[src/rtl/pos_sweep_pkg.sv]
// Shared types and sizes for the truth-table sweep sequencer.
package pos_sweep_pkg;

    localparam int unsigned NUM_COMBOS = 8;
    localparam int unsigned IDX_W      = 3;
    localparam int unsigned ERR_W      = 4;
    localparam int unsigned SETTLE_W   = 4;

    typedef enum logic [1:0] {
        IDLE   = 2'd0,
        DRIVE  = 2'd1,
        SAMPLE = 2'd2,
        DONE   = 2'd3
    } state_e;

endpackage

[src/rtl/pos_sweep_check.sv]
// Compares each captured sample with the latched expected mask and tracks errors.
module pos_sweep_check
    import pos_sweep_pkg::*;
(
    input  logic                  clk,
    input  logic                  reset,
    input  logic                  clear,
    input  logic                  sample,
    input  logic [IDX_W-1:0]      idx,
    input  logic                  f_in,
    input  logic [NUM_COMBOS-1:0] mask_in,
    output logic [ERR_W-1:0]      err_count,
    output logic [IDX_W-1:0]      first_err_idx,
    output logic                  mismatch
);

    logic [NUM_COMBOS-1:0] mask_q, mask_d;
    logic [ERR_W-1:0]      err_q, err_d;
    logic [IDX_W-1:0]      first_q, first_d;
    logic                  mism_q, mism_d;

    always_comb begin
        mask_d  = mask_q;
        err_d   = err_q;
        first_d = first_q;
        if (clear) begin
            mask_d  = mask_in;
            err_d   = '0;
            first_d = '0;
        end else if (sample && (f_in != mask_q[idx])) begin
            err_d = err_q + ERR_W'(1);
            // a zero count means no earlier error in this sweep
            if (err_q == '0) begin
                first_d = idx;
            end
        end
        mism_d = (err_d != '0);
    end

    always_ff @(posedge clk) begin
        if (reset) begin
            mask_q  <= '0;
            err_q   <= '0;
            first_q <= '0;
            mism_q  <= 1'b0;
        end else begin
            mask_q  <= mask_d;
            err_q   <= err_d;
            first_q <= first_d;
            mism_q  <= mism_d;
        end
    end

    assign err_count     = err_q;
    assign first_err_idx = first_q;
    assign mismatch      = mism_q;

endmodule

[src/rtl/pos_sweep_ctrl.sv]
// Sweeps a 3-input evaluator through all combinations and captures its truth vector.
// Define POS_SWEEP_CHECK_EN to build the expected-mask compare logic.
module pos_sweep_ctrl
    import pos_sweep_pkg::*;
#(
    parameter int unsigned SETTLE = 1
) (
    input  logic                  clk,
    input  logic                  reset,
    input  logic                  start,
    input  logic                  abort,
    input  logic [NUM_COMBOS-1:0] expect_mask,
    input  logic                  f_in,
    output logic [IDX_W-1:0]      abc,
    output logic [NUM_COMBOS-1:0] truth,
    output logic                  busy,
    output logic                  done,
    output logic                  mismatch,
    output logic [ERR_W-1:0]      err_count,
    output logic [IDX_W-1:0]      first_err_idx
);

    state_e                state_q, state_d;
    logic [IDX_W-1:0]      idx_q, idx_d;
    logic [SETTLE_W-1:0]   cnt_q, cnt_d;
    logic [NUM_COMBOS-1:0] truth_q, truth_d;
    logic [IDX_W-1:0]      abc_q, abc_d;
    logic                  busy_q, busy_d;
    logic                  done_q, done_d;
    logic                  clear_c;
    logic                  sample_c;

    always_comb begin
        state_d  = state_q;
        idx_d    = idx_q;
        cnt_d    = cnt_q;
        truth_d  = truth_q;
        clear_c  = 1'b0;
        sample_c = 1'b0;
        case (state_q)
            IDLE: begin
                if (start) begin
                    state_d = DRIVE;
                    idx_d   = '0;
                    cnt_d   = '0;
                    truth_d = '0;
                    clear_c = 1'b1;
                end
            end
            DRIVE: begin
                if (abort) begin
                    state_d = IDLE;
                end else if (cnt_q == SETTLE_W'(SETTLE - 1)) begin
                    state_d = SAMPLE;
                    cnt_d   = '0;
                end else begin
                    cnt_d = cnt_q + SETTLE_W'(1);
                end
            end
            SAMPLE: begin
                // an aborted sample is dropped, earlier captures are kept
                if (abort) begin
                    state_d = IDLE;
                end else begin
                    sample_c       = 1'b1;
                    truth_d[idx_q] = f_in;
                    if (idx_q == IDX_W'(NUM_COMBOS - 1)) begin
                        state_d = DONE;
                    end else begin
                        idx_d   = idx_q + IDX_W'(1);
                        state_d = DRIVE;
                    end
                end
            end
            DONE: begin
                state_d = IDLE;
            end
            default: begin
                state_d = IDLE;
            end
        endcase
        busy_d = (state_d == DRIVE) || (state_d == SAMPLE);
        done_d = (state_d == DONE);
        abc_d  = busy_d ? idx_d : '0;
    end

    always_ff @(posedge clk) begin
        if (reset) begin
            state_q <= IDLE;
            idx_q   <= '0;
            cnt_q   <= '0;
            truth_q <= '0;
            abc_q   <= '0;
            busy_q  <= 1'b0;
            done_q  <= 1'b0;
        end else begin
            state_q <= state_d;
            idx_q   <= idx_d;
            cnt_q   <= cnt_d;
            truth_q <= truth_d;
            abc_q   <= abc_d;
            busy_q  <= busy_d;
            done_q  <= done_d;
        end
    end

    assign abc   = abc_q;
    assign truth = truth_q;
    assign busy  = busy_q;
    assign done  = done_q;

`ifdef POS_SWEEP_CHECK_EN
    pos_sweep_check u_check (
        .clk           (clk),
        .reset         (reset),
        .clear         (clear_c),
        .sample        (sample_c),
        .idx           (idx_q),
        .f_in          (f_in),
        .mask_in       (expect_mask),
        .err_count     (err_count),
        .first_err_idx (first_err_idx),
        .mismatch      (mismatch)
    );
`else
    logic unused_chk;
    assign unused_chk    = ^{expect_mask, clear_c, sample_c};
    assign err_count     = '0;
    assign first_err_idx = '0;
    assign mismatch      = 1'b0;
`endif

endmodule
[config.mk]
export PLATFORM = asap7
export DESIGN_NAME = pos_sweep_ctrl
export DESIGN_NICKNAME = d
export VERILOG_FILES = /design/src/rtl/pos_sweep_pkg.sv /design/src/rtl/pos_sweep_check.sv /design/src/rtl/pos_sweep_ctrl.sv
export SDC_FILE = /design/constraint.sdc
export NUM_CORES = 1
export LEC_CHECK = 0
export ABC_AREA = 1
export BUFFER_PORTS_ARGS = -buffer_cell BUFx4_ASAP7_75t_R
export CAP_MARGIN = 20
export CORE_MARGIN = 1
export CORE_UTILIZATION = 54
export CORNER = BC
export CTS_CLUSTER_SIZE = 12
export DETAILED_ROUTE_END_ITERATION = 12
export GPL_TIMING_DRIVEN = 0
export PLACE_DENSITY = 0.8
export SETUP_SLACK_MARGIN = 5.0
export SLEW_MARGIN = 20
export SYNTH_ARGS = -nofsm -noshare
export SYNTH_HDL_FRONTEND = slang
export SYNTH_SLANG_ARGS = --single-unit
[constraint.sdc]
# times in ps, capacitances in fF
create_clock -name clk -period 190 [get_ports clk]
set_clock_uncertainty 10 [all_clocks]
set_input_delay 0 -clock clk [delete_from_list [all_inputs] [get_ports clk]]
set_output_delay 0 -clock clk [all_outputs]
set_load 1 [all_outputs]
==> results by group, run 1 <==
Run status
  • Result of the run: completed

Logic synthesis
  • Distinct cell type count of the synthesized netlist: 31
  • Fraction of post-synthesis cell area in the top cell type by area: 32.5%
  • Number of instances in the synthesized netlist: 165
  • Sequential share of the synthesized area: 32.5%
  • Ys Warns: 1
  • Main flop type after synthesis: DFFHQNx1
  • Average cell area after synthesis: 0.120 um^2
  • Fraction of synthesis flops using an asynchronous set or reset pin: 0%
  • Cell taking the most area after synthesis: DFFHQNx1
  • Number of register bits inferred by synthesis: 22
  • Synth area leaders: DFFHQNx1, AOI21x1, NAND2x1
  • Post-synth design cell area: 19.7 um^2

Finish
  • Fraction of final layout cells sized beyond drive strength 1: 35.6%
  • Commonest non-fill, non-tap cells in the layout: INVx1, BUFx2, DFFHQNx1
  • Final nets: 219
  • Multi-input gate area in the final layout: 10.7 um^2
  • Synthesis-to-layout area growth: 22.9%
  • Antenna diodes: 0
  • Leading cell type in the layout, fill and taps excluded: INVx1
  • Utilization after layout: 68.1%
  • Reg area: 6.43 um^2
  • Filler Cell Count: 200

Route
  • Detail Route M3 WL: 167 um
  • Wl on M2: 120 um
  • 1st-pass router iterations: 3
  • Avg Vias per Cell: 5.41
  • Total Wirelength: 318 um
  • Routed WL per cell: 1.28 um
  • DRC violation count after routing: 0
  • Starting DRC count in detailed routing: 16
  • Via total after detailed routing: 1348
  • M4 wirelength from detailed routing: 20 um
  • Number of routed nets with antenna violations: 0

Timing
  • Worst slew margin: 85.3%
  • Final number of max-transition violations: 0
  • Shortest clock period the worst path allows after layout: 178 ps
  • Peak clock frequency supported by timing: 5610 MHz
  • Smallest setup slack after layout: 11.7 ps
  • Period utilisation layout: 93.8%
  • Slew at the pin with the worst max-slew slack: 47.1 ps
  • Final TNS setup: 0 ps
  • Final Hold Fails: 0
  • Count of final setup violators: 0
  • Unrepaired setup endpoints after global routing: false

Floorplanning
  • Die Footprint: 64.7 um^2
  • Die Wd: 8.04 um
  • Site row count: 22
  • Standard cell core area: 35.6 um^2
  • Vertical die dimension: 8.04 um
  • Effective utilization at floorplan: 55.4%
  • Top-level I/O count: 34

Clock network
  • Level count of the clock H-tree: 1
  • Clock Latency Late Sink: 36 ps
  • Clock-pin slew reported for the worst setup and hold paths after clock tree synthesis: 31 ps
  • TritonCTS sink count: 22
  • Clock tree from TritonCTS: built
  • Clock tree root driver cell: BUFx2
  • CTS Buffer Depth: 2
  • Number of buffers added by the clock tree synthesis step: 3

Power
  • Tot Pwr: 0.314 mW
  • Internal power: 0.223 mW
  • Leakage: 15.4 nW
  • Sequential share of power: 56.6%
  • Switching power of the nets: 0.0908 mW
  • Total power divided by cell area: 12900 mW/mm^2
  • IR drop worst, VDD: 0.00335 V
  • Clk pwr share: 26.5%
  • Net Sw Frac: 29.0%
  • Combinational power share: 16.9%

Min path
  • Cells on Worst Hold Path: 5
  • Class of the tightest hold or removal check: primary input to register
  • Min-Delay Endpoint: abc[0]
  • Launch instance of the worst min-delay path: abort

Placement
  • Setup slack after placement: 5.01 ps
  • Detail Placement HPWL: 245 um
  • Gp weighted congestion: 0.491
  • Count of input and output buffers: 15

Worst setup path
  • Reg2reg start: state_q[0]
  • Worst setup path class: register to register
  • Worst reg2reg endpoint: truth[3]
  • Crit-path most repeated cell: AOI21x1
  • Critical-path cell with the highest stage delay: DFFHQNx2
  • Worst reg-to-reg path cell count: 6
  • Type of destination of the critical path: register
  • Series of cell instances along the critical path: INVx4 > AOI21x1 > NAND2x2 > INVx1 > AO21x1 > AOI21x1
  • Biggest fanout along the worst timing path: 7
  • CP peak stage delay: 55 ps
  • Worst EP required: 204 ps
  • Reg2Reg Setup Slack: 12 ps
  • Critical path launch point: state_q[0]
  • Arrival @ worst endpoint: 193 ps
  • Category of the worst setup path launch point: register

Global routing
  • Grt total ovfl: 0
  • Pin count of the biggest net entering global routing: 14
  • Global-route wire length before repair: 547 um
  • Aggregate global-route resource usage: 6.40%
  • Number of global-route vias before repair: 1303

Flow run
  • Max-Cap Viols: 0
[per-layer routing]
layer / global-route usage [%] / vias up / part of all wire, %
M7: 0 / - / 0
M6: 0 / 0 / 0
M5: 1.85 / 0 / 2.8
M3: 14.6 / 56 / 53
M4: 1.89 / 17 / 6.3
M2: 12.6 / 699 / 38
M1: - / 576 / -
[synth_stat cells, types with 2 or more instances]
library cell / n
INVx1: 26
DFFHQNx1: 22
NAND2x1: 18
NOR2x1: 17
AOI21x1: 16
BUFx2: 10
AO21x1: 6
OA21x2: 6
OAI21x1: 6
AND3x1: 5
AND2x2: 3
NOR2x2: 3
OR4x1: 3
XOR2x2: 3
BUFx3: 2
NAND3x1: 2
OR2x2: 2
OR3x1: 2
[cell type report]
type,instances,share of cell area [%]
sequential,22,26.5
tie,8,1.44
timing repair buffer,29,10.8
inverter,29,5.77
multi-input combinational,99,44.1
clock inverter,1,0.301
clock buffer,3,0.902
tap,44,5.29
buffer,14,4.81
[power groups by stage]
stage	logic [mW]	registers (mW)	clock network, mW
global route	0.0557	0.178	0.0875
floorplan	0.0379	0.184	0
CTS	0.0476	0.178	0.0835
global placement	0.0439	0.185	0
detailed placement	0.0442	0.185	0
finish	0.0529	0.178	0.0831
[cell families (layout without fill, tap and decap cells)]
group / Yosys count / after routing / synth area share, %
buf+inv: 43 / 76 / 13.0
compound gates: 35 / 35 / 19.5
other cells: 1 / 8 / 0.222
simple gates: 61 / 61 / 32.3
flops: 22 / 22 / 32.5
xor+xnor: 3 / 3 / 2.44
[critical path, delay by kind of cell (launching register included)]
kind / cells / cell delay [ps]
flip-flops: 1 / 55
AO/OA/AOI/OAI: 3 / 47
AND/OR/NAND/NOR: 1 / 26
buffers and inverters: 2 / 26
[through the flow]
| step | instance area [um^2] | hold slack, ps | instances |
|---|---|---|---|
| 2_1_floorplan | 20.0 | 2.47 | 172 |
| 3_3_place_gp | 22.8 | 4.35 | 231 |
| 3_5_place_dp | 22.8 | 4.26 | 231 |
| 4_1_cts | 23.8 | 1.46 | 244 |
| 5_1_grt | 24.2 | 3.03 | 249 |
| 6_report | 24.2 | 1.78 | 249 |
[worst max-delay path by stage]
stage / to / slack (ps)
floorplan: truth[7] / 19
global placement: abc[2] / 7
detailed placement: abc[2] / 5
CTS: truth[3] / 6
global route: truth[3] / 5
finish: truth[3] / 12
[registers in the layout (all words and copies together) (netlist names)]
| signal | count |
|---|---|
| truth | 8 |
| abc | 3 |
| state_q | 2 |
| idx_q | 3 |
| done | 1 |
| cnt_q | 4 |
| busy | 1 |
[what timing repair did]
| action | CTS | global route |
|---|---|---|
| hold endpoints to repair | 22 | 0 |
| cloned | 0 | 0 |
| hold buffers | 9 | 0 |
| pin swaps | 1 | 1 |
| endpoints found under the setup margin | 3 | 3 |
| setup buffers | 0 | 5 |
| resized for setup | 1 | 0 |
Note: power is estimated with default switching activity, not from simulation.
==> inputs of run 2 (changes only) <==
Settings changed: ABC_AREA 1 to unset, CORE_UTILIZATION 54 to 53.
==> results by group, run 2 <==
Clock network
  • Clock Latency Late Sink: 36 ps (about the same)
  • Clock tree root driver cell: BUFx2 (unchanged)
  • Number of buffers added by the clock tree synthesis step: 3 (unchanged)
  • Level count of the clock H-tree: 1 (unchanged)
  • TritonCTS sink count: 22 (unchanged)
  • CTS Buffer Depth: 2 (unchanged)
  • Clock-pin slew reported for the worst setup and hold paths after clock tree synthesis: 28 ps (was 31 ps)
  • Clock tree from TritonCTS: built (unchanged)

Flow run
  • Max-Cap Viols: 0 (unchanged)

Route
  • M4 wirelength from detailed routing: 24 um (was 20 um)
  • Highest routing layer actually used: M5 (unchanged)
  • Routed WL per cell: 1.30 um (was 1.28 um)
  • Via total after detailed routing: 1317 (was 1348)
  • Number of routed nets with antenna violations: 0 (unchanged)
  • Total Wirelength: 303 um (was 318 um)
  • Avg Vias per Cell: 5.65 (was 5.41)
  • 1st-pass router iterations: 4 (was 3)
  • Starting DRC count in detailed routing: 44 (was 16)
  • DRC violation count after routing: 0 (unchanged)
  • Detail Route M3 WL: 151 um (was 167 um)
  • Wl on M2: 112 um (was 120 um)

Worst setup path
  • Series of cell instances along the critical path: BUFx4f > OR3x1 > OR4x1 > OA211x2 > BUFx6f > AND2x4 (was INVx4 > AOI21x1 > NAND2x2 > INVx1 > AO21x1 > AOI21x1)
  • Type of destination of the critical path: register (unchanged)
  • Buffer and inverter count on the worst path: 2 (unchanged)
  • Worst EP required: 217 ps (was 204 ps)
  • Critical-path cell with the highest stage delay: DFFHQNx1 (was DFFHQNx2)
  • Arrival @ worst endpoint: 207 ps (was 193 ps)
  • Cell family contributing the most delay on the critical path: simple AND/OR/NAND/NOR gates (was flip-flops)
  • Biggest fanout along the worst timing path: 9 (was 7)
  • CP peak stage delay: 40 ps (was 55 ps)
  • Category of the worst setup path launch point: register (unchanged)
  • Worst setup path class: register to register (unchanged)

Logic synthesis
  • Commonest cells in the synthesized netlist: INVx1, DFFHQNx1, BUFx2 (was INVx1, DFFHQNx1, NAND2x1)
  • Average cell area after synthesis: 0.117 um^2 (was 0.120 um^2)
  • Most common cell in the synthesized netlist: INVx1 (unchanged)
  • Cell taking the most area after synthesis: DFFHQNx1 (unchanged)
  • Fraction of synthesis flops using an asynchronous set or reset pin: 0% (unchanged)
  • Post-synth design cell area: 17.9 um^2 (was 19.7 um^2)
  • Number of register bits inferred by synthesis: 22 (unchanged)
  • Sequential share of the synthesized area: 35.8% (was 32.5%)
  • Main flop type after synthesis: DFFHQNx1 (unchanged)
  • Synth area leaders: DFFHQNx1, INVx1, BUFx2 (was DFFHQNx1, AOI21x1, NAND2x1)
  • Fraction of post-synthesis cell area in the top cell type by area: 35.8% (was 32.5%)
  • Ys Warns: 1 (unchanged)
  • Distinct cell type count of the synthesized netlist: 25 (was 31)
  • Number of instances in the synthesized netlist: 153 (was 165)

Finish
  • Number of standard cells in the layout, taps in and fillers out: 233 (was 249)
  • Synthesis-to-layout area growth: 24.1% (was 22.9%)
  • Leading cell type in the layout, fill and taps excluded: BUFx2 (was INVx1)
  • Commonest non-fill, non-tap cells in the layout: BUFx2, INVx1, DFFHQNx1 (was INVx1, BUFx2, DFFHQNx1)
  • Antenna diodes: 0 (unchanged)
  • Fraction of final layout cells sized beyond drive strength 1: 41.4% (was 35.6%)
  • Flip-flop count of the largest register, all copies and words added: 8 (unchanged)
  • Final nets: 205 (was 219)
  • Cell area after layout: 22.2 um^2 (was 24.2 um^2)

Placement
  • Count of input and output buffers: 15 (unchanged)
  • Detail Placement HPWL: 232 um (was 245 um)
  • Gp weighted congestion: 0.472 (was 0.491)
  • Cell count after placement: 217 (was 231)
  • Post-place instance area: 21.0 um^2 (was 22.8 um^2)

Timing
  • Hold WS: 2.38 ps (was 1.78 ps)
  • Period utilisation layout: 94.5% (was 93.8%)
  • Slew at the pin with the worst max-slew slack: 49.1 ps (was 47.1 ps)
  • Peak clock frequency supported by timing: 5570 MHz (was 5610 MHz)
  • Final Hold Fails: 0 (unchanged)
  • Unrepaired setup endpoints after global routing: false (unchanged)
  • Shortest clock period the worst path allows after layout: 179 ps (was 178 ps)
  • Worst slew margin: 84.7% (was 85.3%)
  • Final number of max-transition violations: 0 (unchanged)
  • Count of final setup violators: 0 (unchanged)

Global routing
  • Pin count of the biggest net entering global routing: 13 (was 14)
  • Aggregate global-route resource usage: 6.76% (was 6.40%)
  • Number of global-route vias before repair: 1315 (was 1303)
  • Grt total ovfl: 0 (unchanged)
  • Global-route wire length before repair: 531 um (was 547 um)

Power
  • Total power divided by cell area: 13800 mW/mm^2 (was 12900 mW/mm^2)
  • Leakage: 14.6 nW (was 15.4 nW)
  • IR drop worst, VDD: 0.0110 V (was 0.00335 V)

Floorplanning
  • Die Wd: 7.81 um (was 8.04 um)
  • Site row count: 21 (was 22)
  • Top-level I/O count: 34 (unchanged)
  • Effective utilization at floorplan: 54.7% (was 55.4%)
  • Standard cell core area: 32.8 um^2 (was 35.6 um^2)
  • Vertical die dimension: 7.81 um (was 8.04 um)
  • Die Footprint: 61.1 um^2 (was 64.7 um^2)

Run status
  • Result of the run: completed (unchanged)

Min path
  • Class of the tightest hold or removal check: primary input to register (unchanged)
## run 2: changes by cell type after synthesis, moves of 4 or more
| cell | delta |
|---|---|
| NAND2x1 | -12 |
| AOI21x1 | -11 |
| NOR2x1 | -7 |
| AND2x2 | +6 |
| AND4x1 | +5 |
| OR3x1 | +5 |
| AND3x1 | +4 |
| OA211x2 | +4 |
| OAI21x1 | -4 |
## run 2: cells by family (layout without fill, tap and decap cells)
family	Yosys count	in the layout	share of synthesized area, %
flops	22	22	35.8
compound gates	32	32	20.8
simple gates	54	54	27.7
other cells	1	8	0.244
xor+xnor	1	1	0.895
buf+inv	43	74	14.6
## run 2: cell type report
class | instances | area, um^2
Tap cell | 42 | 1.22
Clock buffer | 4 | 0.335
Buffer | 17 | 1.49
Sequential cell | 22 | 6.42
Tie cell | 8 | 0.350
Inverter | 26 | 1.15
Multi-Input combinational cell | 87 | 8.85
Fill cell | 194 | 10.5
Timing Repair Buffer | 27 | 2.42
## run 2: worst paths after layout
check                               from       end  slack (ps)  cells after the start
worst min register to register  cnt_q[0]  cnt_q[0]          36                      1
worst min-delay path               start  idx_q[0]           2                      5
worst max register to register  idx_q[0]    abc[2]          11                      6
worst max-delay path            idx_q[0]    abc[2]          11                      6
## run 2: power breakdown
group / switching [mW] / internal (mW)
clock: 0.0549 / 0.0342
combinational: 0.0213 / 0.0194
sequential: 0.000762 / 0.175
## run 2: repair_timing
action	in CTS	in global routing
gates resized for setup	0	2
hold buffers	11	0
endpoints found under the hold margin	17	0
gates cloned	0	0
endpoints found under the setup margin	3	4
setup buffers	1	0
pin swaps	1	0
## run 2: worst register-to-register path: stages (launching register included)
cell      delay (ps)
DFFHQNx1          40
BUFx4f            19
OR3x1             29
OR4x1             28
OA211x2           28
BUFx6f            14
AND2x4            12
## run 2: routing by layer
| layer | vias up | GRT usage, % |
|---|---|---|
| M1 | 559 | - |
| M2 | 677 | 14.4 |
| M3 | 60 | 13.5 |
| M4 | 21 | 2.01 |
| M5 | 0 | 3.31 |
| M6 | 0 | 0 |
| M7 | - | 0 |
## run 2: through the flow
step | worst slack (ps) | utilization (%) | setup TNS [ps] | total power [mW]
final | 10.5 | 67.9 | 0 | 0.306
after global routing | 5.87 | 67.9 | 0 | 0.313
after CTS | 6.80 | 67.8 | 0 | 0.306
after detailed placement | -0.323 | 64.0 | -0.386 | 0.218
after global placement | 1.43 | 64.0 | 0 | 0.218
after floorplan | 7.35 | - | 0 | 0.212
==> inputs of run 3 (changes only) <==
Settings changed: CORE_ASPECT_RATIO set to 0.75.
==> results by group, run 3 (synthesis results as in run 2) <==
Finish
  • Multi-input gate area in the final layout: 8.85 um^2 (unchanged)
  • Antenna diodes: 0 (unchanged)
  • Fraction of final layout cells sized beyond drive strength 1: 40.8% (was 41.4%)
  • Filler Cell Count: 179 (was 194)
  • Flip-flop count of the largest register, all copies and words added: 8 (unchanged)
  • Reg area: 6.42 um^2 (unchanged)
  • Synthesis-to-layout area growth: 22.8% (was 24.1%)
  • Commonest non-fill, non-tap cells in the layout: INVx1, BUFx2, DFFHQNx1 (was BUFx2, INVx1, DFFHQNx1)
  • Final nets: 205 (unchanged)
  • Cell area after layout: 22.0 um^2 (was 22.2 um^2)

Timing
  • Count of final setup violators: 0 (unchanged)
  • Final TNS setup: 0 ps (unchanged)
  • Smallest setup slack after layout: 11.3 ps (was 10.5 ps)
  • Slew at the pin with the worst max-slew slack: 47.0 ps (was 49.1 ps)
  • Final number of max-transition violations: 0 (unchanged)
  • Period utilisation layout: 94.1% (was 94.5%)
  • Final Hold Fails: 0 (unchanged)
  • Peak clock frequency supported by timing: 5590 MHz (was 5570 MHz)
  • Worst slew margin: 85.3% (was 84.7%)
  • Unrepaired setup endpoints after global routing: false (unchanged)
  • Shortest clock period the worst path allows after layout: 179 ps (about the same)

Clock network
  • Clock Latency Late Sink: 36 ps (about the same)
  • TritonCTS sink count: 22 (unchanged)
  • CTS Buffer Depth: 2 (unchanged)
  • Clock-pin slew reported for the worst setup and hold paths after clock tree synthesis: 29 ps (was 28 ps)
  • Clock tree from TritonCTS: built (unchanged)
  • Level count of the clock H-tree: 1 (unchanged)
  • Number of buffers added by the clock tree synthesis step: 3 (unchanged)
  • Clock tree root driver cell: BUFx2 (unchanged)

Route
  • Wl on M2: 126 um (was 112 um)
  • Total Wirelength: 298 um (was 303 um)
  • Avg Vias per Cell: 5.81 (was 5.65)
  • Starting DRC count in detailed routing: 36 (was 44)
  • M4 wirelength from detailed routing: 28 um (was 24 um)
  • DRC violation count after routing: 0 (unchanged)
  • Number of routed nets with antenna violations: 0 (unchanged)
  • Via total after detailed routing: 1320 (was 1317)
  • 1st-pass router iterations: 3 (was 4)
  • Routed WL per cell: 1.31 um (was 1.30 um)
  • Detail Route M3 WL: 133 um (was 151 um)

Placement
  • Detail Placement HPWL: 233 um (was 232 um)
  • Setup slack after placement: 0.590 ps (was -0.323 ps)
  • Count of input and output buffers: 15 (unchanged)
  • Gp weighted congestion: 0.506 (was 0.472)
  • Post-place instance area: 20.8 um^2 (was 21.0 um^2)

Global routing
  • Aggregate global-route resource usage: 6.39% (was 6.76%)
  • Grt total ovfl: 0 (unchanged)
  • Number of global-route vias before repair: 1276 (was 1315)
  • Global-route wire length before repair: 520 um (was 531 um)
  • Pin count of the biggest net entering global routing: 14 (was 13)

Worst setup path
  • Worst reg-to-reg path cell count: 6 (unchanged)
  • Cell family contributing the most delay on the critical path: flip-flops (was simple AND/OR/NAND/NOR gates)
  • Category of the worst setup path launch point: register (unchanged)
  • Biggest fanout along the worst timing path: 10 (was 9)
  • Worst EP required: 211 ps (was 217 ps)
  • CP peak stage delay: 46 ps (was 40 ps)
  • Worst setup path class: register to register (unchanged)
  • Critical-path cell with the highest stage delay: DFFHQNx1 (unchanged)
  • Type of destination of the critical path: register (unchanged)
  • Arrival @ worst endpoint: 200 ps (was 207 ps)
  • Buffer and inverter count on the worst path: 2 (unchanged)
  • Stages on the worst setup path: 6 (unchanged)
  • Series of cell instances along the critical path: BUFx3 > NOR2x1 > OA211x2 > BUFx2 > XNOR2x2 > AND2x2 (was BUFx4f > OR3x1 > OR4x1 > OA211x2 > BUFx6f > AND2x4)

Floorplanning
  • Site row count: 18 (was 21)
  • Vertical die dimension: 7.04 um (was 7.81 um)
  • Die Footprint: 61.3 um^2 (was 61.1 um^2)
  • Effective utilization at floorplan: 55.5% (was 54.7%)
  • Standard cell core area: 32.3 um^2 (was 32.8 um^2)
  • Die Wd: 8.71 um (was 7.81 um)
  • Top-level I/O count: 34 (unchanged)

Power
  • IR drop worst, VDD: 0.00449 V (was 0.0110 V)
  • Total power divided by cell area: 13500 mW/mm^2 (was 13800 mW/mm^2)
  • Tot Pwr: 0.297 mW (was 0.306 mW)
  • Leakage: 14.5 nW (was 14.6 nW)

Min path
  • Cells on Worst Hold Path: 5 (unchanged)
  • Class of the tightest hold or removal check: primary input to register (unchanged)

Run status
  • Result of the run: completed (unchanged)

Flow run
  • Max-Cap Viols: 0 (unchanged)
==> run 3: cell types whose count changed in the layout (fill, tap and decap cells not counted) <==
cell    change
INVx3       +1
INVx1       +1
INVx2       -1
BUFx4f      -1
==> run 3: through the flow <==
step | utilization, % | cells | hold WS (ps)
CTS | 68.1 | 227 | 1.43
global placement | 64.5 | 211 | 9.53
finish | 68.2 | 227 | 1.84
detailed placement | 64.5 | 211 | 9.72
floorplan | - | 160 | 5.60
global route | 68.2 | 227 | 1.53
==> run 3: power by group <==
group	leakage (nW)	internal (mW)	switching, mW
combinational	10.7	0.0192	0.0212
clock	0.179	0.0246	0.0560
sequential	3.62	0.175	0.000776
==> run 3: per-layer routing <==
metal / vias to the layer above / global-route usage [%] / share of wire, %
M4: 13 / 2.98 / 9.4
M2: 678 / 14.8 / 42
M7: - / 0 / 0
M3: 70 / 11.8 / 45
M1: 559 / - / -
M5: 0 / 1.71 / 3.0
M6: 0 / 0 / 0
==> run 3: final timing paths <==
path              startpoint  endpoint  slack (ps)
hold reg to reg     cnt_q[0]  cnt_q[0]          35
setup / recovery  state_q[0]  cnt_q[1]          11
hold / removal         abort  idx_q[1]           2
setup reg to reg  state_q[0]  cnt_q[1]          11
==> run 3: what timing repair did <==
| action | 4_1_cts | 5_1_grt |
|---|---|---|
| hold buffers | 11 | 0 |
| setup buffers | 1 | 0 |
| endpoints found under the setup margin | 3 | 1 |
| endpoints found under the hold margin | 17 | 0 |
| gates resized for setup | 0 | 1 |
| pin swaps | 1 | 0 |
==> run 3: layout make-up <==
class | instances | share of cell area, %
clock buffer | 3 | 0.994
clock inverter | 1 | 0.331
inverter | 26 | 5.17
tap | 36 | 4.77
buffer | 17 | 6.76
sequential | 22 | 29.2
multi-input combinational | 87 | 40.2
timing repair buffer | 27 | 11.0
tie | 8 | 1.59
==> run 3: tightest hold or removal path: stages <==
cell,delay (ps)
BUFx2,11
BUFx6f,12
NOR2x1,8
AO21x1,16
AND3x1,13
